==> src/rtl/dec_pkg.sv <==
// rtl/dec_pkg.sv - shared constants and types for the decoder address path
package dec_pkg;
    localparam int ADDR_W    = 5;
    localparam int NUM_LINES = 1 << ADDR_W;

    typedef logic [ADDR_W-1:0] addr_t;

    typedef enum logic {
        IDLE = 1'b0,
        SCAN = 1'b1
    } seq_state_t;
endpackage

==> src/rtl/dec_dwell_timer.sv <==
// rtl/dec_dwell_timer.sv - per-address dwell countdown; expire marks the last dwell cycle
module dec_dwell_timer #(
    parameter int DWELL_W = 8
) (
    input  logic               clk,
    input  logic               rst,
    input  logic               load,
    input  logic [DWELL_W-1:0] dwell,
    output logic               expire
);
    logic [DWELL_W-1:0] r_cnt;

    // A dwell of 0 behaves as 1, so both load a zero remaining count.
    always_ff @(posedge clk or posedge rst) begin
        if (rst) begin
            r_cnt <= '0;
        end else if (load) begin
            r_cnt <= (dwell == '0) ? '0 : dwell - 1'b1;
        end else if (r_cnt != '0) begin
            r_cnt <= r_cnt - 1'b1;
        end
    end

    assign expire = (r_cnt == '0);
endmodule

==> src/rtl/decoder_addr_sequencer.sv <==
// rtl/decoder_addr_sequencer.sv - windowed address scanner feeding the 5-to-32 decoder
// Optional descending scan via `define DEC_SEQ_REVERSE_EN (adds input dir).
module decoder_addr_sequencer
    import dec_pkg::seq_state_t;
    import dec_pkg::IDLE;
    import dec_pkg::SCAN;
#(
    parameter int ADDR_W  = 5,
    parameter int DWELL_W = 8
) (
    input  logic               clk,
    input  logic               rst,
    input  logic               start,
    input  logic               stop,
    input  logic [ADDR_W-1:0]  first_addr,
    input  logic [ADDR_W-1:0]  last_addr,
    input  logic [DWELL_W-1:0] dwell,
    input  logic               continuous,
`ifdef DEC_SEQ_REVERSE_EN
    input  logic               dir,
`endif
    output logic [ADDR_W-1:0]  A,
    output logic               a_valid,
    output logic               step_strobe,
    output logic               busy,
    output logic               done
);
    seq_state_t         r_state, w_state_nxt;
    logic [ADDR_W-1:0]  r_a, w_a_nxt, w_a_step;
    logic [ADDR_W-1:0]  r_first, r_last;
    logic [DWELL_W-1:0] r_dwell, w_dwell_src;
    logic               r_cont, r_strobe, r_done;
    logic               w_strobe_nxt, w_done_nxt, w_load, w_expire, w_accept;

    assign w_accept = (r_state == IDLE) && start && !stop;

`ifdef DEC_SEQ_REVERSE_EN
    logic r_dir;
    always_ff @(posedge clk or posedge rst) begin
        if (rst) begin
            r_dir <= 1'b0;
        end else if (w_accept) begin
            r_dir <= dir;
        end
    end
    assign w_a_step = r_dir ? r_a - 1'b1 : r_a + 1'b1;
`else
    assign w_a_step = r_a + 1'b1;
`endif

    // The first dwell is loaded on the start edge, before the window is latched.
    assign w_dwell_src = (r_state == IDLE) ? dwell : r_dwell;

    dec_dwell_timer #(.DWELL_W(DWELL_W)) u_dwell_timer (
        .clk    (clk),
        .rst    (rst),
        .load   (w_load),
        .dwell  (w_dwell_src),
        .expire (w_expire)
    );

    always_ff @(posedge clk or posedge rst) begin
        if (rst) begin
            r_state  <= IDLE;
            r_a      <= '0;
            r_strobe <= 1'b0;
            r_done   <= 1'b0;
            r_first  <= '0;
            r_last   <= '0;
            r_dwell  <= '0;
            r_cont   <= 1'b0;
        end else begin
            r_state  <= w_state_nxt;
            r_a      <= w_a_nxt;
            r_strobe <= w_strobe_nxt;
            r_done   <= w_done_nxt;
            if (w_accept) begin
                r_first <= first_addr;
                r_last  <= last_addr;
                r_dwell <= dwell;
                r_cont  <= continuous;
            end
        end
    end

    always_comb begin
        w_state_nxt  = r_state;
        w_a_nxt      = r_a;
        w_strobe_nxt = 1'b0;
        w_done_nxt   = 1'b0;
        w_load       = 1'b0;
        case (r_state)
            IDLE: begin
                if (w_accept) begin
                    w_state_nxt  = SCAN;
                    w_a_nxt      = first_addr;
                    w_strobe_nxt = 1'b1;
                    w_load       = 1'b1;
                end
            end
            SCAN: begin
                // Abort takes priority over completing the pass.
                if (stop) begin
                    w_state_nxt = IDLE;
                end else if (w_expire) begin
                    if (r_a != r_last) begin
                        w_a_nxt      = w_a_step;
                        w_strobe_nxt = 1'b1;
                        w_load       = 1'b1;
                    end else if (r_cont) begin
                        w_a_nxt      = r_first;
                        w_strobe_nxt = 1'b1;
                        w_load       = 1'b1;
                    end else begin
                        w_state_nxt = IDLE;
                        w_done_nxt  = 1'b1;
                    end
                end
            end
            default: w_state_nxt = IDLE;
        endcase
    end

    assign A           = r_a;
    assign a_valid     = (r_state == SCAN);
    assign busy        = (r_state == SCAN);
    assign step_strobe = r_strobe;
    assign done        = r_done;
endmodule
==> config.mk <==
export PLATFORM = asap7
export DESIGN_NAME = decoder_addr_sequencer
export DESIGN_NICKNAME = d
export VERILOG_FILES = /design/src/rtl/dec_pkg.sv /design/src/rtl/dec_dwell_timer.sv /design/src/rtl/decoder_addr_sequencer.sv
export SDC_FILE = /design/constraint.sdc
export NUM_CORES = 1
export LEC_CHECK = 0
export BUFFER_PORTS_ARGS = -buffer_cell BUFx2_ASAP7_75t_R
export CORE_MARGIN = 2
export CORE_UTILIZATION = 55
export CORNER = TC
export DETAILED_ROUTE_END_ITERATION = 12
export PLACE_DENSITY = 0.78
export SKIP_CTS_REPAIR_TIMING = 1
export SYNTH_ARGS = -nofsm -noshare
export SYNTH_HDL_FRONTEND = slang
export SYNTH_SLANG_ARGS = --single-unit
==> constraint.sdc <==
# times in ps, capacitances in fF
create_clock -name clk -period 610 [get_ports clk]
set_clock_uncertainty 5 [all_clocks]
set_input_delay 91.5 -clock clk [delete_from_list [all_inputs] [get_ports clk]]
set_output_delay 91.5 -clock clk [all_outputs]
set_load 0.5 [all_outputs]
==> asap7_excerpts/config.mk <==
# From asap7/config.mk (excerpt)
# The design's config.mk overrides what is set with ?=.
export DONT_USE_CELLS          = *x1p*_ASAP7* *xp*_ASAP7*
export DONT_USE_CELLS          += SDF* ICG*
export IO_PLACER_H             ?= M4
export IO_PLACER_V             ?= M5
export MIN_ROUTING_LAYER       ?= M2
export MIN_CLK_ROUTING_LAYER   ?= M4
export MAX_ROUTING_LAYER       ?= M7
==> asap7_excerpts/tech.lef <==
# From asap7/lef/asap7_tech_1x_201209.lef (excerpt)
LAYER M2
  TYPE ROUTING ;
  DIRECTION HORIZONTAL ;
  WIDTH 0.018 ;
  PITCH 0.045 0.036 ;
END M2
LAYER M3
  TYPE ROUTING ;
  DIRECTION VERTICAL ;
  PITCH 0.036 ;
  WIDTH 0.018 ;
END M3
LAYER M4
  TYPE ROUTING ;
  DIRECTION HORIZONTAL ;
  PITCH 0.048 ;
  WIDTH 0.024 ;
END M4
LAYER M5
  TYPE ROUTING ;
  DIRECTION VERTICAL ;
  PITCH 0.048 ;
  WIDTH 0.024 ;
END M5
LAYER M6
  TYPE ROUTING ;
  DIRECTION HORIZONTAL ;
  PITCH 0.064 ;
  WIDTH 0.032 ;
END M6
LAYER M7
  TYPE ROUTING ;
  DIRECTION VERTICAL ;
  PITCH 0.064 ;
  WIDTH 0.032 ;
  TYPE ROUTING ;
  DIRECTION VERTICAL ;
END M7
# From asap7/lef/asap7sc7p5t_28_R_1x_220121a.lef (excerpt)
SITE asap7sc7p5t
  CLASS CORE ;
  SIZE 0.054 BY 0.270 ;
END asap7sc7p5t
==> asap7_excerpts/setRC.tcl <==
# From asap7/setRC.tcl (excerpt)
# kohm/um and fF/um, for estimates until the routed wires are extracted.
set_layer_rc -layer M2 -resistance 4.62311E-02 -capacitance 1.84542E-01
set_layer_rc -layer M3 -resistance 3.63251E-02 -capacitance 1.53955E-01
set_layer_rc -layer M4 -resistance 2.03083E-02 -capacitance 1.89434E-01
set_layer_rc -layer M5 -resistance 1.93005E-02 -capacitance 1.71593E-01
set_layer_rc -layer M6 -resistance 1.18619E-02 -capacitance 1.76146E-01
set_layer_rc -layer M7 -resistance 1.25311E-02 -capacitance 1.47030E-01
set_wire_rc -signal -resistance 3.23151E-02 -capacitance 1.73323E-01
set_wire_rc -clock -resistance 5.13971E-02 -capacitance 1.44549E-01
==> asap7_excerpts/cells.lib <==
/* Parts of the Liberty data used for synthesis and timing (excerpt, values as in the source). It
   holds, for a selection of cell families, the type with the most instances after synthesis of the
   first run. It also covers part of the worst setup path after layout of the first run. Delay
   tables are given for some arcs of that path, cut to the rows and columns near its slews and
   loads. Where several tables fit an arc's edges, the slowest sets its delay; tables that set no
   delay on this path are left out. Units and nominal conditions, the same in each file, are given
   once. Other cells, attributes and tables are omitted. */
/* asap7/lib/NLDM/asap7sc7p5t_AO_RVT_TT_nldm_211120.lib.gz */
library (asap7sc7p5t_AO_RVT_TT_nldm_211120) {
  delay_model : table_lookup;
  capacitive_load_unit (1,ff);
  leakage_power_unit : "1pW";
  time_unit : "1ps";
  voltage_unit : "1V";
  nom_temperature : 25;
  nom_voltage : 0.7;
  operating_conditions (PVT_0P7V_25C) {
    process : 1;
    temperature : 25;
    voltage : 0.7;
  }
  lu_table_template (delay_template_7x7_x1) {
    variable_1 : input_net_transition;
    variable_2 : total_output_net_capacitance;
  }
  cell (AO221x1_ASAP7_75t_R) {
    area : 0.1458;
    pin (Y) {
      direction : output;
      function : "(A1 * A2) + (B1 * B2) + (C)";
      timing () {
        related_pin : "B1";
        timing_sense : positive_unate;
        timing_type : combinational;
        when : "(A1 * !A2 * B2 * !C)";
        cell_rise (delay_template_7x7_x1) {
          index_1 ("10, 20, 40, 80");
          index_2 ("0.72, 1.44");
          values ( \
            "24.4789, 28.224", \
            "27.6661, 31.3968", \
            "33.2897, 37.0929", \
            "40.9051, 44.8234" \
          );
        }
      }
    }
    pin (A1) {
      direction : input;
      capacitance : 0.47191;
    }
    pin (A2) {
      direction : input;
      capacitance : 0.437606;
    }
    pin (B1) {
      direction : input;
      capacitance : 0.517836;
    }
    pin (B2) {
      direction : input;
      capacitance : 0.484954;
    }
    pin (C) {
      direction : input;
      capacitance : 0.481658;
    }
  }
  cell (AO221x2_ASAP7_75t_R) {
    area : 0.16038;
    pin (Y) {
      direction : output;
      function : "(A1 * A2) + (B1 * B2) + (C)";
      timing () {
        related_pin : "C";
        timing_sense : positive_unate;
        timing_type : combinational;
        when : "(A1 * !A2 * B1 * !B2)";
        cell_fall (delay_template_7x7_x1) {
          index_1 ("10, 20");
          index_2 ("1.44, 2.88, 5.76");
          values ( \
            "37.1842, 41.3602, 47.9695", \
            "39.6526, 43.8206, 50.47" \
          );
        }
      }
    }
    pin (A1) {
      direction : input;
      capacitance : 0.47135;
    }
    pin (A2) {
      direction : input;
      capacitance : 0.437134;
    }
    pin (B1) {
      direction : input;
      capacitance : 0.517559;
    }
    pin (B2) {
      direction : input;
      capacitance : 0.484716;
    }
    pin (C) {
      direction : input;
      capacitance : 0.481283;
    }
  }
}
/* asap7/lib/NLDM/asap7sc7p5t_INVBUF_RVT_TT_nldm_220122.lib.gz */
library (asap7sc7p5t_INVBUF_RVT_TT_nldm_211120) {
  lu_table_template (delay_template_7x7_x1) {
    variable_1 : input_net_transition;
    variable_2 : total_output_net_capacitance;
  }
  cell (INVx1_ASAP7_75t_R) {
    area : 0.04374;
    leakage_power () {
      value : 51.1588;
    }
    pin (Y) {
      direction : output;
      function : "!A";
    }
    pin (A) {
      direction : input;
      capacitance : 0.619928;
    }
  }
  cell (INVx4_ASAP7_75t_R) {
    area : 0.08748;
    pin (Y) {
      direction : output;
      function : "!A";
      timing () {
        related_pin : "A";
        timing_sense : negative_unate;
        timing_type : combinational;
        cell_rise (delay_template_7x7_x1) {
          index_1 ("10, 20, 40, 80");
          index_2 ("2.88, 5.76, 11.52");
          values ( \
            "8.37148, 11.3026, 17.0486", \
            "11.1416, 14.9496, 20.9625", \
            "14.9641, 20.2065, 28.0286", \
            "20.1329, 27.3178, 38.2356" \
          );
        }
      }
    }
    pin (A) {
      direction : input;
      capacitance : 2.33645;
    }
  }
}
/* asap7/lib/NLDM/asap7sc7p5t_OA_RVT_TT_nldm_211120.lib.gz */
library (asap7sc7p5t_OA_RVT_TT_nldm_211120) {
  cell (OA21x2_ASAP7_75t_R) {
    area : 0.10206;
    leakage_power () {
      value : 177.822;
    }
    pin (Y) {
      direction : output;
      function : "(A1 * B) + (A2 * B)";
    }
    pin (A1) {
      direction : input;
      capacitance : 0.554684;
    }
    pin (A2) {
      direction : input;
      capacitance : 0.584891;
    }
    pin (B) {
      direction : input;
      capacitance : 0.572654;
    }
  }
}
/* asap7/lib/NLDM/asap7sc7p5t_SEQ_RVT_TT_nldm_220123.lib */
library (asap7sc7p5t_SEQ_RVT_TT_nldm_220123) {
  lu_table_template (delay_template_7x7) {
    variable_1 : input_net_transition;
    variable_2 : total_output_net_capacitance;
  }
  cell (DFFASRHQNx1_ASAP7_75t_R) {
    area : 0.37908;
    leakage_power () {
      value : 288.555;
    }
    pin (QN) {
      direction : output;
      function : "IQN";
      timing () {
        related_pin : "CLK";
        timing_sense : non_unate;
        timing_type : rising_edge;
        cell_rise (delay_template_7x7) {
          index_1 ("10, 20, 40");
          index_2 ("5.76, 11.52, 23.04");
          values ( \
            "80.8384, 105.117, 151.12", \
            "84.197, 108.496, 154.343", \
            "89.7751, 114.05, 160.054" \
          );
        }
      }
    }
    pin (CLK) {
      direction : input;
      capacitance : 0.462899;
    }
    pin (D) {
      direction : input;
      capacitance : 0.561679;
    }
    pin (RESETN) {
      direction : input;
      capacitance : 0.73979;
    }
    pin (SETN) {
      direction : input;
      capacitance : 1.07945;
    }
    ff (IQN,IQNN) {
      clear : "!SETN";
      clocked_on : "CLK";
      next_state : "!D";
      preset : "!RESETN";
    }
  }
}
/* asap7/lib/NLDM/asap7sc7p5t_SIMPLE_RVT_TT_nldm_211120.lib.gz */
library (asap7sc7p5t_SIMPLE_RVT_TT_nldm_211120) {
  lu_table_template (delay_template_7x7_x1) {
    variable_1 : input_net_transition;
    variable_2 : total_output_net_capacitance;
  }
  cell (AND2x2_ASAP7_75t_R) {
    area : 0.08748;
    pin (Y) {
      direction : output;
      function : "(A * B)";
      timing () {
        related_pin : "A";
        timing_sense : positive_unate;
        timing_type : combinational;
        cell_fall (delay_template_7x7_x1) {
          index_1 ("40, 80");
          index_2 ("1.44, 2.88");
          values ( \
            "32.0602, 35.2617", \
            "42.0096, 45.4473" \
          );
        }
      }
      timing () {
        related_pin : "B";
        timing_sense : positive_unate;
        timing_type : combinational;
        cell_rise (delay_template_7x7_x1) {
          index_1 ("20, 40");
          index_2 ("1.44, 2.88, 5.76, 11.52");
          values ( \
            "24.0901, 27.6689, 33.958, 45.7099", \
            "29.1856, 32.8519, 39.2134, 50.9233" \
          );
        }
      }
    }
    pin (A) {
      direction : input;
      capacitance : 0.483326;
    }
    pin (B) {
      direction : input;
      capacitance : 0.526322;
    }
  }
  cell (NAND2x1_ASAP7_75t_R) {
    area : 0.08748;
    leakage_power () {
      value : 91.2355;
    }
    pin (Y) {
      direction : output;
      function : "(!A) + (!B)";
    }
    pin (A) {
      direction : input;
      capacitance : 0.990183;
    }
    pin (B) {
      direction : input;
      capacitance : 0.990331;
    }
  }
  cell (OR3x1_ASAP7_75t_R) {
    area : 0.08748;
    pin (Y) {
      direction : output;
      function : "(A) + (B) + (C)";
      timing () {
        related_pin : "A";
        timing_sense : positive_unate;
        timing_type : combinational;
        cell_fall (delay_template_7x7_x1) {
          index_1 ("20, 40, 80");
          index_2 ("5.76, 11.52, 23.04");
          values ( \
            "49.4658, 68.614, 106.062", \
            "55.0552, 74.2353, 111.694", \
            "63.8639, 83.2008, 120.714" \
          );
        }
      }
    }
    pin (A) {
      direction : input;
      capacitance : 0.591509;
    }
    pin (B) {
      direction : input;
      capacitance : 0.553062;
    }
    pin (C) {
      direction : input;
      capacitance : 0.553348;
    }
  }
}
# [Cells and area after synthesis of the first run, for the excerpt's cell types]
[synth_cells_by_type] cell="DFFASRHQNx1" n=35 total_area_um2=13.268
[synth_cells_by_type] cell="NAND2x1" n=31 total_area_um2=2.712
[synth_cells_by_type] cell="OA21x2" n=27 total_area_um2=2.756
[synth_cells_by_type] cell="INVx1" n=15 total_area_um2=0.656
[synth_cells_by_type] cell="AND2x2" n=7 total_area_um2=0.612
[synth_cells_by_type] cell="OR3x1" n=5 total_area_um2=0.437
[synth_cells_by_type] cell="AO221x1" n=3 total_area_um2=0.437
[synth_cells_by_type] cell="INVx4" n=3 total_area_um2=0.262
[synth_cells_by_type] cell="AO221x2" n=1 total_area_um2=0.160
[synth_cells_by_type] cell="types not in the excerpt (21)" n=78 total_area_um2=8.646
[synth_cells_by_type] cell="all cells" n=205 total_area_um2=29.947

# [Cell delays on the worst setup path of the routed design of the first run]
# Extracted parasitics: loads include the wires, and delays are computed at the effective capacitance, not at the whole load.
[layout_launch] kind="register -> register" launch_clk_at_ps=51.0
[layout_path_arcs] cell="DFFASRHQNx1" pins="CLK to QN" edge_in_out="rise to rise" wire_delay_in_ps=0.0 input_slew_ps=31.4 fanout=7 load_fF=6.25 cell_delay_ps=89.3 t_out_ps=140.3
[layout_path_arcs] cell="INVx4" pins="A to Y" edge_in_out="rise to fall" wire_delay_in_ps=0.4 input_slew_ps=69.0 fanout=21 load_fF=16.54 cell_delay_ps=34.0 t_out_ps=174.7
[layout_path_arcs] cell="OR3x1" pins="A to Y" edge_in_out="fall to fall" wire_delay_in_ps=1.0 input_slew_ps=48.7 fanout=9 load_fF=5.89 cell_delay_ps=57.2 t_out_ps=232.8
[layout_path_arcs] cell="AND2x2" pins="A to Y" edge_in_out="fall to fall" wire_delay_in_ps=0.3 input_slew_ps=48.1 fanout=4 load_fF=2.56 cell_delay_ps=36.5 t_out_ps=269.7
[layout_path_arcs] cell="AO221x2" pins="C to Y" edge_in_out="fall to fall" wire_delay_in_ps=0.1 input_slew_ps=14.8 fanout=6 load_fF=5.36 cell_delay_ps=48.1 t_out_ps=317.9
[layout_path_arcs] cell="INVx4" pins="A to Y" edge_in_out="fall to rise" wire_delay_in_ps=0.4 input_slew_ps=29.7 fanout=10 load_fF=8.20 cell_delay_ps=20.2 t_out_ps=338.4
[layout_path_arcs] cell="AND2x2" pins="B to Y" edge_in_out="rise to rise" wire_delay_in_ps=0.5 input_slew_ps=25.9 fanout=4 load_fF=3.96 cell_delay_ps=31.4 t_out_ps=370.3
[layout_path_arcs] cell="AO221x1" pins="B1 to Y" edge_in_out="rise to rise" wire_delay_in_ps=0.3 input_slew_ps=23.9 fanout=1 load_fF=0.66 cell_delay_ps=28.4 t_out_ps=399.0
[layout_capture] t_arrival_ps=399.1 required_ps=639.8 setup_slack_ps=240.7

==> Flow_metrics.wiki, run 1 <==
{| class="wikitable"
! Metric !! Value
|-
| Netlist area before placement || roughly 30 um^2
|-
| Kind of end point of the critical path || flop
|-
| Final-layout setup total negative slack || 0 ps
|-
| Reported leakage power || 22.0 nW
|-
| Gp weighted congestion || 0.570
|-
| Via count normalized by instance count || 6.41
|-
| Buffers on Ports || 31
|-
| CP Max Fanout || 21
|-
| Proportion of layout cells with a drive suffix above 1 || 35.6%
|-
| Sum of routed wire segments on M2 || roughly 210 um
|-
| Boundary Pins || 32
|-
| Slowest CP cell || DFFASRHQNx1_ASAP7_75t_R
|-
| Antenna-violating nets left || 0
|-
| Wire length of the first global-routing pass || 874 um
|-
| Cell variety after synth || 30
|-
| Final Worst Setup Slack || 241 ps
|-
| Total Wirelength || 535 um
|-
| Arr. time, crit path || approximately 400 ps
|-
| Path class of the lowest-slack min-delay path || in2reg
|-
| Drt initial violations || 43
|-
| Final routed DRC violation total || 0
|-
| Chip height || 11.4 um
|-
| Count of state elements after synthesis || 35
|-
| Maximum level of the CTS H-tree || 2
|-
| Post-synthesis to final-layout area growth || 17.0%
|-
| Post-Route Hold Slack || 51.9 ps
|-
| Total overflow reported by the global router || 0
|-
| Row Count || 26
|-
| Dominant cell type by area after synthesis || DFFASRHQNx1_ASAP7_75t_R
|-
| Worst hold path stage count || 2
|-
| Global-route total usage across every layer || 5.23%
|-
| Clock latency of the later-clocked register in the worst-skew pair || 51 ps
|-
| Synthesized-area fraction occupied by adder cells || 0%
|-
| Placeable Area || slightly above 50 um^2
|-
| WS Path Type || reg2reg
|-
| Average size of a mapped cell || 0.146 um^2
|-
| Max VDD drop || 1.40 mV
|-
| CTS tree || built
|-
| Post-detail-place hpwl || 424 um
|-
| Inserted Diodes || 0
|-
| Largest net degree at the start of global routing || 41
|-
| Full die area || 129 um^2
|-
| Final #Nets || 293
|-
| Slowest cell delay on critical path || 89 ps
|-
| Synthesized-area fraction occupied by ao, oa, aoi and oai cells || 23.8%
|-
| Starting utilization of the core area || 58.5%
|-
| Largest family of logic cells by synthesized area || compound AO/OA/AOI/OAI gates
|-
| Wire length per cell after detailed routing || ~1.7 um
|-
| Synth warnings || 1
|-
| Sequential-to-total area share from yosys stat || 44.3%
|-
| R2r worst-path depth || 7
|-
| Slew at the pin closest to its max-slew limit || roughly 130 ps
|-
| Xor and xnor fraction of the mapped netlist area || 5.36%
|-
| Cell chosen for the clock root || BUFx2_ASAP7_75t_R
|-
| FMAX || around 2700 MHz
|-
| Cell types with the largest area share after synthesis || DFFASRHQNx1_ASAP7_75t_R, OA21x2_ASAP7_75t_R, NAND2x1_ASAP7_75t_R, AO21x1_ASAP7_75t_R, XOR2x2_ASAP7_75t_R
|-
| Number of setup violations in the final report || 0
|-
| M3 wire len || around 250 um
|-
| Clock slew seen by the registers of the worst setup and hold paths || 32 ps
|-
| Simple-gate share of the synthesized area || between 20% and 30%
|-
| Area share of the largest cell type after synthesis || ~44%
|-
| Vias in the first global route || 1,854
|-
| CP required || 640 ps
|-
| Total CTS buffers || 5
|-
| Final critical-path share of the clock period || 60.5%
|-
| Die span in x || 11.4 um
|-
| Result of the run || finished, final reports clean
|-
| RSZ-0062 raised after global routing || false
|-
| Worst slew margin relative to its limit || 58.2%
|-
| Max Slew Vio Count || 0
|-
| Post-place setup slack || 246 ps
|-
| Count of clock tree sinks || 35
|-
| Endpoints failing hold || 0
|-
| Period minus WS final || ~370 ps
|-
| Cells after Synth || 205
|-
| CP cell instances || INVx4 > OR3x1 > AND2x2 > AO221x2 > INVx4 > AND2x2 > AO221x1
|-
| Number of detailed-route iterations in the first pass || 4
|-
| Power Dens Cells || 7520 nW/um^2
|-
| Category of the worst setup path launch point || flop
|-
| M4 routed WL || 58 um
|-
| Max-capacitance violation count || 0
|-
| DR vias || between 2k and 2.5k
|-
| Number of buffers between clock root and the deepest sink || 2
|}
-- synth_stat cells (all sizes together) --
| master | instances |
|---|---|
| OR4 | 1 |
| AO222 | 2 |
| NOR2 | 6 |
| AND4 | 4 |
| BUF | 9 |
| DFFASRHQN | 35 |
| AND3 | 7 |
| NOR3 | 1 |
| NAND3 | 1 |
| AND2 | 7 |
| OR2 | 4 |
| OA222 | 1 |
| AO21 | 12 |
| AO32 | 2 |
| AO22 | 1 |
| OAI21 | 5 |
| XOR2 | 6 |
| TIEHI | 1 |
| AOI21 | 7 |
| OA21 | 27 |
| XNOR2 | 4 |
| OAI22 | 3 |
| OR3 | 5 |
| NAND2 | 31 |
| AO221 | 4 |
| INV | 19 |
-- state kept, by name, summed over array words and instances, names as in the netlist --
register,count
done,1
r_cont,1
r_dwell,8
a_valid,1
A,5
r_last,5
step_strobe,1
u_dwell_timer.r_cnt,8
r_first,5
-- cell type report --
type,count,area (um^2)
Tap cell,52,1.52
Timing Repair Buffer,33,2.43
Multi-Input combinational cell,141,14.8
Fill cell,307,16.1
Clock buffer,6,0.437
Tie cell,35,1.53
Sequential cell,35,13.3
Inverter,19,0.977
Clock inverter,1,0.0729
-- logic make-up after synthesis --
family,after synthesis
simple gates,67
other cells,1
xor+xnor,10
flops,35
compound gates,64
buf+inv,28
-- worst max-delay path, delay by kind of cell (launching register included) --
family	cells	cell delay, ps
AOI/OAI and AO/OA	2	76
buffers and inverters	2	54
and+or+nand+nor	3	125
DFF	1	89
-- metrics by stage --
stage	total power [W]	utilization [%]	cells	cell area, um^2
after floorplan	0.000215	-	239	31.4
after global placement	0.000232	67.5	315	34.5
after detailed placement	0.000233	67.5	315	34.5
after CTS	0.000264	68.5	322	35.1
after global routing	0.000272	68.5	322	35.1
final	0.000264	68.5	322	35.1
-- cells in the final DEF (no fill, tap or decap), drive strengths merged --
cell / netlist / routed
INV: 19 / 20
NAND2: 31 / 31
AO222: 2 / 2
OAI21: 5 / 5
OA222: 1 / 1
OR4: 1 / 1
NOR2: 6 / 6
NOR3: 1 / 1
AO21: 12 / 12
OR3: 5 / 5
NAND3: 1 / 1
AND4: 4 / 4
TIEHI: 1 / 35
AND3: 7 / 7
OR2: 4 / 4
DFFASRHQN: 35 / 35
AO221: 4 / 4
AO22: 1 / 1
BUF: 9 / 39
AOI21: 7 / 7
XNOR2: 4 / 4
AO32: 2 / 2
OAI22: 3 / 3
AND2: 7 / 7
OA21: 27 / 27
XOR2: 6 / 6
-- path summary, 6_finish.rpt --
kind | start | to | slack, ps
worst max-delay path | a_valid | A[1] | 241
worst min-delay path | continuous | r_cont | 52
worst max register to register | a_valid | A[1] | 241
worst min register to register | r_first[3] | r_first[3] | 65
max in group asynchronous | rst | r_dwell[2] | 501
min in group asynchronous | rst | r_last[2] | 65
-- per-layer routing --
layer	global-route usage (%)	share of wire, %	vias to the layer above
M1	-	-	792
M2	12.0	39	1122
M3	9.66	46	125
M4	2.12	11	26
M5	1.86	4.1	0
M6	0	0	0
M7	0	0	-
-- where the power goes --
part | internal (W) | leakage, nW | total (W) | switching [W]
Clock | 0.0000107 | 0.486 | 0.0000322 | 0.0000216
Combinational | 0.0000672 | 15.3 | 0.000120 | 0.0000529
Sequential | 0.0000894 | 6.27 | 0.000111 | 0.0000217
Total | 0.000167 | 22.0 | 0.000264 | 0.0000963
Power figures use the tool's default switching activity.
==> run 2: changes to the inputs <==
- clock period: 610 -> 380 ps (I/O delays scaled with it)
==> Flow_metrics.wiki, run 2 (same netlist as run 1, synthesis figures left out) <==
{| class="wikitable"
! Metric !! Value
|-
| Number of detailed-route iterations in the first pass || 4 (unchanged)
|-
| CTS tree || built
|-
| Leading cell types in the layout, fill and taps excluded || BUFx2_ASAP7_75t_R, DFFASRHQNx1_ASAP7_75t_R, TIEHIx1_ASAP7_75t_R
|-
| Post-detail-place hpwl || 433 um (+2.0%)
|-
| Post-synthesis to final-layout area growth || 18.6%
|-
| CP required || 410 ps (-230 ps)
|-
| Full die area || 129 um^2 (unchanged)
|-
| Count of clock tree sinks || 35 (unchanged)
|-
| Number of setup violations in the final report || 0 (unchanged)
|-
| Slew at the pin closest to its max-slew limit || 150 ps (+16.2 ps)
|-
| Maximum level of the CTS H-tree || 2 (unchanged)
|-
| Buffers on Ports || 31 (unchanged)
|-
| Clock slew seen by the registers of the worst setup and hold paths || 32 ps (about the same)
|-
| FMAX || 2830 MHz (+4.7%)
|-
| Placeable Area || 51.2 um^2 (unchanged)
|-
| Starting utilization of the core area || 58.5% (unchanged)
|-
| Final routed DRC violation total || 0 (unchanged)
|-
| Worst slew margin relative to its limit || 53.1% (-5.1 points)
|-
| Non-Filler Cell Area, Final || 35.5 um^2 (+1.3%)
|-
| Max Slew Vio Count || 0 (unchanged)
|-
| Arr. time, crit path || 383 ps (-16 ps)
|-
| RSZ-0062 raised after global routing || false
|-
| Chip height || 11.4 um (unchanged)
|-
| Row Count || 26 (unchanged)
|-
| Path class of the lowest-slack min-delay path || in2reg
|-
| Max VDD drop || 2.57 mV (+84%)
|-
| Largest net degree at the start of global routing || 32 (-22%)
|-
| Final critical-path share of the clock period || 92.8% (+32 points)
|-
| Total CTS buffers || 5 (unchanged)
|-
| WS Path Type || reg2reg
|-
| Boundary Pins || 32 (unchanged)
|-
| Vias in the first global route || 1,831 (-1.2%)
|-
| Max-capacitance violation count || 0 (unchanged)
|-
| Via count normalized by instance count || 6.37 (-0.65%)
|-
| DR vias || 2,077 (+0.58%)
|-
| CP Max Fanout || 21 (unchanged)
|-
| Power Dens Cells || 12,300 nW/um^2 (+63%)
|-
| Drt initial violations || 57 (+33%)
|-
| Kind of end point of the critical path || flop
|-
| Inserted Diodes || 0 (unchanged)
|-
| Gp weighted congestion || 0.550 (-3.6%)
|-
| Category of the worst setup path launch point || flop
|-
| Antenna-violating nets left || 0 (unchanged)
|-
| Period minus WS final || 353 ps (-16.5 ps)
|-
| Startpoint of the lowest-slack hold path || last_addr[3]
|-
| Number of buffers between clock root and the deepest sink || 2 (unchanged)
|-
| Reg-to-reg startpoint || a_valid
|-
| Reported leakage power || 22.8 nW (+3.4%)
|-
| Final-layout setup total negative slack || 0 ps (unchanged)
|-
| Global-route total usage across every layer || 5.35% (+0.11 points)
|-
| Wire length of the first global-routing pass || 877 um (+0.34%)
|-
| Most common library cell in the layout ignoring fill and taps || BUFx2_ASAP7_75t_R
|-
| Total Wirelength || 541 um (+1.1%)
|-
| Die span in x || 11.4 um (unchanged)
|-
| Clock latency of the later-clocked register in the worst-skew pair || 52 ps (about the same)
|-
| Result of the run || finished, final reports clean
|-
| Total overflow reported by the global router || 0 (unchanged)
|-
| Final #Nets || 296 (+1.0%)
|-
| Total cell area at the placement stage || 34.8 um^2 (+0.76%)
|-
| Endpoints failing hold || 0 (unchanged)
|-
| Worst setup path startpoint || a_valid
|-
| Proportion of layout cells with a drive suffix above 1 || 36.5% (+0.94 points)
|-
| Cell chosen for the clock root || BUFx2_ASAP7_75t_R
|-
| Wire length per cell after detailed routing || 1.66 um (-0.12%)
|-
| Biggest regs || r_dwell: 8 flops, u_dwell_timer.r_cnt: 8 flops
|-
| Total power draw || 0.000436 W (+66%)
|}
## run 2: changes by cell type in the layout (fill, tap and decap cells not counted), sizes merged
cell	previous run	this run
BUF	39	44
INV	20	19
## run 2: per-stage QoR
step / setup WS, ps / util (%) / instances / hold WS, ps
2_1_floorplan: 59.3 / - / 239 / 59.3
3_3_place_gp: 34.9 / 68.0 / 318 / 65.9
3_5_place_dp: 31.9 / 68.0 / 318 / 66.2
4_1_cts: 26.1 / 69.4 / 326 / 15.5
5_1_grt: 13.8 / 69.4 / 326 / 12.5
6_report: 27.2 / 69.4 / 326 / 17.1
## run 2: final timing paths
path / to / slack, ps / cells past startpoint
worst max-delay path: A[1] / 27 / 7
worst min-delay path: r_last[3] / 17 / 2
worst max register to register: A[1] / 27 / 7
worst min register to register: r_first[3] / 66 / 2
max in group asynchronous: r_dwell[5] / 243 / 3
min in group asynchronous: r_last[2] / 31 / 2
## run 2: final cells by class
type | count | area [um^2]
tie | 35 | 1.53
fill | 283 | 15.7
clock buffer | 8 | 0.714
inverter | 19 | 0.977
sequential | 35 | 13.3
timing repair buffer | 36 | 2.70
multi-input combinational | 141 | 14.8
tap | 52 | 1.52
## run 2: metal layers
layer | wire (um) | vias up | share of wire [%] | global-route usage [%]
M4 | 63 | 27 | 12 | 2.16
M1 | - | 799 | - | -
M3 | 247 | 143 | 46 | 9.52
M6 | 0 | 0 | 0 | 0
M2 | 203 | 1106 | 38 | 12.5
M7 | 0 | - | 0 | 0
M5 | 26 | 2 | 4.8 | 2.12
## run 2: worst max-delay path, stage by stage (launching register included)
cell and delay, ps:
DFFASRHQNx1_ASAP7_75t_R 74, INVx4_ASAP7_75t_R 27, OR3x1_ASAP7_75t_R 60, AND2x2_ASAP7_75t_R 39, AO221x2_ASAP7_75t_R 49, INVx4_ASAP7_75t_R 20, AND2x2_ASAP7_75t_R 31, AO221x1_ASAP7_75t_R 28
## run 2: where the power goes
part,switching [W],internal [W]
combinational,0.0000850,0.000109
clock,0.0000345,0.0000295
sequential,0.0000347,0.000144
total,0.000154,0.000282
==> run 3: changes to the inputs <==
- CORE_UTILIZATION: 55 -> 28
- PLACE_DENSITY: 0.78 -> not set
==> Flow_metrics.wiki, run 3 (same netlist as run 1, synthesis figures left out) <==
{| class="wikitable"
! Metric !! Value
|-
| Row Count || 37 (+42%)
|-
| Slowest CP cell || DFFASRHQNx1_ASAP7_75t_R
|-
| Max-capacitance violation count || 0 (unchanged)
|-
| Kind of end point of the critical path || flop
|-
| Proportion of power drawn by the clock network || 15.6% (+0.9 points)
|-
| Wire length per cell after detailed routing || 1.71 um (+2.9%)
|-
| Drt initial violations || 99 (+74%)
|-
| Total Wirelength || 594 um (+9.8%)
|-
| Boundary Pins || 32 (unchanged)
|-
| Relative contribution of combinational cells to total power || 44.1% (-0.4 points)
|-
| GR M4 Demand/Resource || 1.24% (-0.91 points)
|-
| Max VDD drop || 2.52 mV (-1.7%)
|-
| Post-Route Hold Slack || 16.3 ps (-0.779 ps)
|-
| Global-route total usage across every layer || 3.52% (-1.8 points)
|-
| Number of detailed-route iterations in the first pass || 4 (unchanged)
|-
| Buffers on Ports || 31 (unchanged)
|-
| Endpoints failing hold || 0 (unchanged)
|-
| Slew at the pin closest to its max-slew limit || 137 ps (-12.7 ps)
|-
| Core Util, Final || 35.3% (-34 points)
|-
| Vias in the first global route || 1,975 (+7.9%)
|-
| Most common library cell in the layout ignoring fill and taps || BUFx2_ASAP7_75t_R
|-
| Max Slew Vio Count || 0 (unchanged)
|-
| Proportion of layout cells with a drive suffix above 1 || 36.5% (unchanged)
|-
| CTS tree || built
|-
| Count of clock tree sinks || 35 (unchanged)
|-
| Clock latency of the later-clocked register in the worst-skew pair || 52 ps (about the same)
|-
| Final-layout setup total negative slack || 0 ps (unchanged)
|-
| Number of setup violations in the final report || 0 (unchanged)
|-
| RSZ-0062 raised after global routing || false
|-
| Arr. time, crit path || 367 ps (-16 ps)
|-
| Wire length of the first global-routing pass || 966 um (+10%)
|-
| Biggest regs || r_dwell: 8 flops, u_dwell_timer.r_cnt: 8 flops
|-
| CP required || 410 ps (about the same)
|-
| Die span in x || 14.3 um (+26%)
|-
| Net switching fraction of the power || 35.2% (-0.13 points)
|-
| Leading cell types in the layout, fill and taps excluded || BUFx2_ASAP7_75t_R, DFFASRHQNx1_ASAP7_75t_R, TIEHIx1_ASAP7_75t_R
|-
| Total CTS buffers || 5 (unchanged)
|-
| Gp weighted congestion || 0.581 (+5.7%)
|-
| Clock slew seen by the registers of the worst setup and hold paths || 33 ps (about the same)
|-
| Category of the worst setup path launch point || flop
|-
| Path class of the lowest-slack min-delay path || in2reg
|-
| Reported leakage power || 22.9 nW (+0.45%)
|-
| Power share of the sequential group || 40.3% (-0.6 points)
|-
| WS Path Type || reg2reg
|-
| Fraction of M3 tracks used by global routing || 6.68% (-2.8 points)
|-
| Post-detail-place hpwl || 460 um (+6.2%)
|-
| Critical path's top delay family || simple AND/OR/NAND/NOR gates
|-
| Final routed DRC violation total || 0 (unchanged)
|-
| Worst slew margin relative to its limit || 57.1% (+4.0 points)
|-
| CP Max Fanout || 10 (-52%)
|-
| Placeable Area || 102 um^2 (+100%)
|-
| Slowest cell delay on critical path || 80 ps (+6 ps)
|-
| Buffers plus inverters on the worst setup path || 1 (-1)
|-
| Final critical-path share of the clock period || 88.6% (-4.3 points)
|-
| Cell mode on critical path || AND2x2_ASAP7_75t_R
|-
| Inserted Diodes || 0 (unchanged)
|-
| Total overflow reported by the global router || 0 (unchanged)
|-
| CP cell instances || AND4x1 > NAND2x1 > AND2x2 > AO221x2 > INVx4 > AND2x2 > AO221x1
|-
| M2 track demand over resource || 7.89% (-4.6 points)
|-
| Post-synthesis to final-layout area growth || 21.0%
|-
| Starting utilization of the core area || 29.2% (-29 points)
|-
| Result of the run || finished, final reports clean
|-
| Cell Int Power || 0.000286 W (+1.4%)
|-
| Switching power || 0.000156 W (+0.87%)
|-
| Grt peak-use layer || M2
|-
| Maximum level of the CTS H-tree || 2 (unchanged)
|-
| Total power draw || 0.000442 W (+1.2%)
|-
| Power Dens Cells || 12,200 nW/um^2 (-0.76%)
|-
| DR vias || 2,065 (-0.58%)
|-
| Final #Nets || 296 (unchanged)
|-
| Antenna-violating nets left || 0 (unchanged)
|-
| Cell chosen for the clock root || BUFx2_ASAP7_75t_R
|-
| Number of buffers between clock root and the deepest sink || 2 (unchanged)
|-
| Period minus WS final || 337 ps (-16.2 ps)
|-
| Full die area || 206 um^2 (+59%)
|-
| Chip height || 14.3 um (+26%)
|-
| Largest net degree at the start of global routing || 38 (+19%)
|-
| Via count normalized by instance count || 5.93 (-6.9%)
|-
| FMAX || 2970 MHz (+4.8%)
|}
-- run 3: changes by cell type in the layout (fill, tap and decap cells not counted) --
cell / before / now
BUFx10_ASAP7_75t_R: 1 / 0
BUFx2_ASAP7_75t_R: 38 / 37
BUFx8_ASAP7_75t_R: 0 / 2
-- run 3: worst paths after layout --
check | to | slack [ps] | from | cells past startpoint
hold reg to reg | r_first[4] | 64 | r_first[4] | 2
hold / removal | r_last[2] | 16 | last_addr[2] | 2
setup / recovery | A[1] | 43 | u_dwell_timer.r_cnt[0] | 7
setup reg to reg | A[1] | 43 | u_dwell_timer.r_cnt[0] | 7
max in group asynchronous | r_dwell[2] | 306 | rst | 3
min in group asynchronous | r_last[2] | 31 | rst | 3
-- run 3: per-stage QoR --
stage	std cells	setup slack (ps)	area [um^2]
3_5_place_dp	340	47.2	35.4
3_3_place_gp	340	52.6	35.4
2_1_floorplan	239	59.3	31.4
4_1_cts	348	44.5	36.2
6_report	348	43.4	36.2
5_1_grt	348	33.4	36.2
-- run 3: layout make-up --
cell class | instances | area, um^2
Clock buffer | 8 | 0.787
Fill cell | 519 | 66.3
Inverter | 19 | 0.977
Multi-Input combinational cell | 141 | 14.8
Sequential cell | 35 | 13.3
Tap cell | 74 | 2.16
Tie cell | 35 | 1.53
Timing Repair Buffer | 36 | 2.70
-- run 3: power by group through the flow --
stage	sequential [W]	combinational [W]	clock [W]
floorplan	0.000177	0.000167	0
global placement	0.000181	0.000195	0
detailed placement	0.000181	0.000195	0
CTS	0.000178	0.000196	0.0000703
global route	0.000180	0.000205	0.0000735
finish	0.000178	0.000195	0.0000688
-- run 3: routing by layer --
metal | routed length, um | vias up
M1 | - | 799
M2 | 245 | 1134
M3 | 273 | 107
M4 | 51 | 25
M5 | 24 | 0
M6 | 0 | 0
M7 | 0 | -
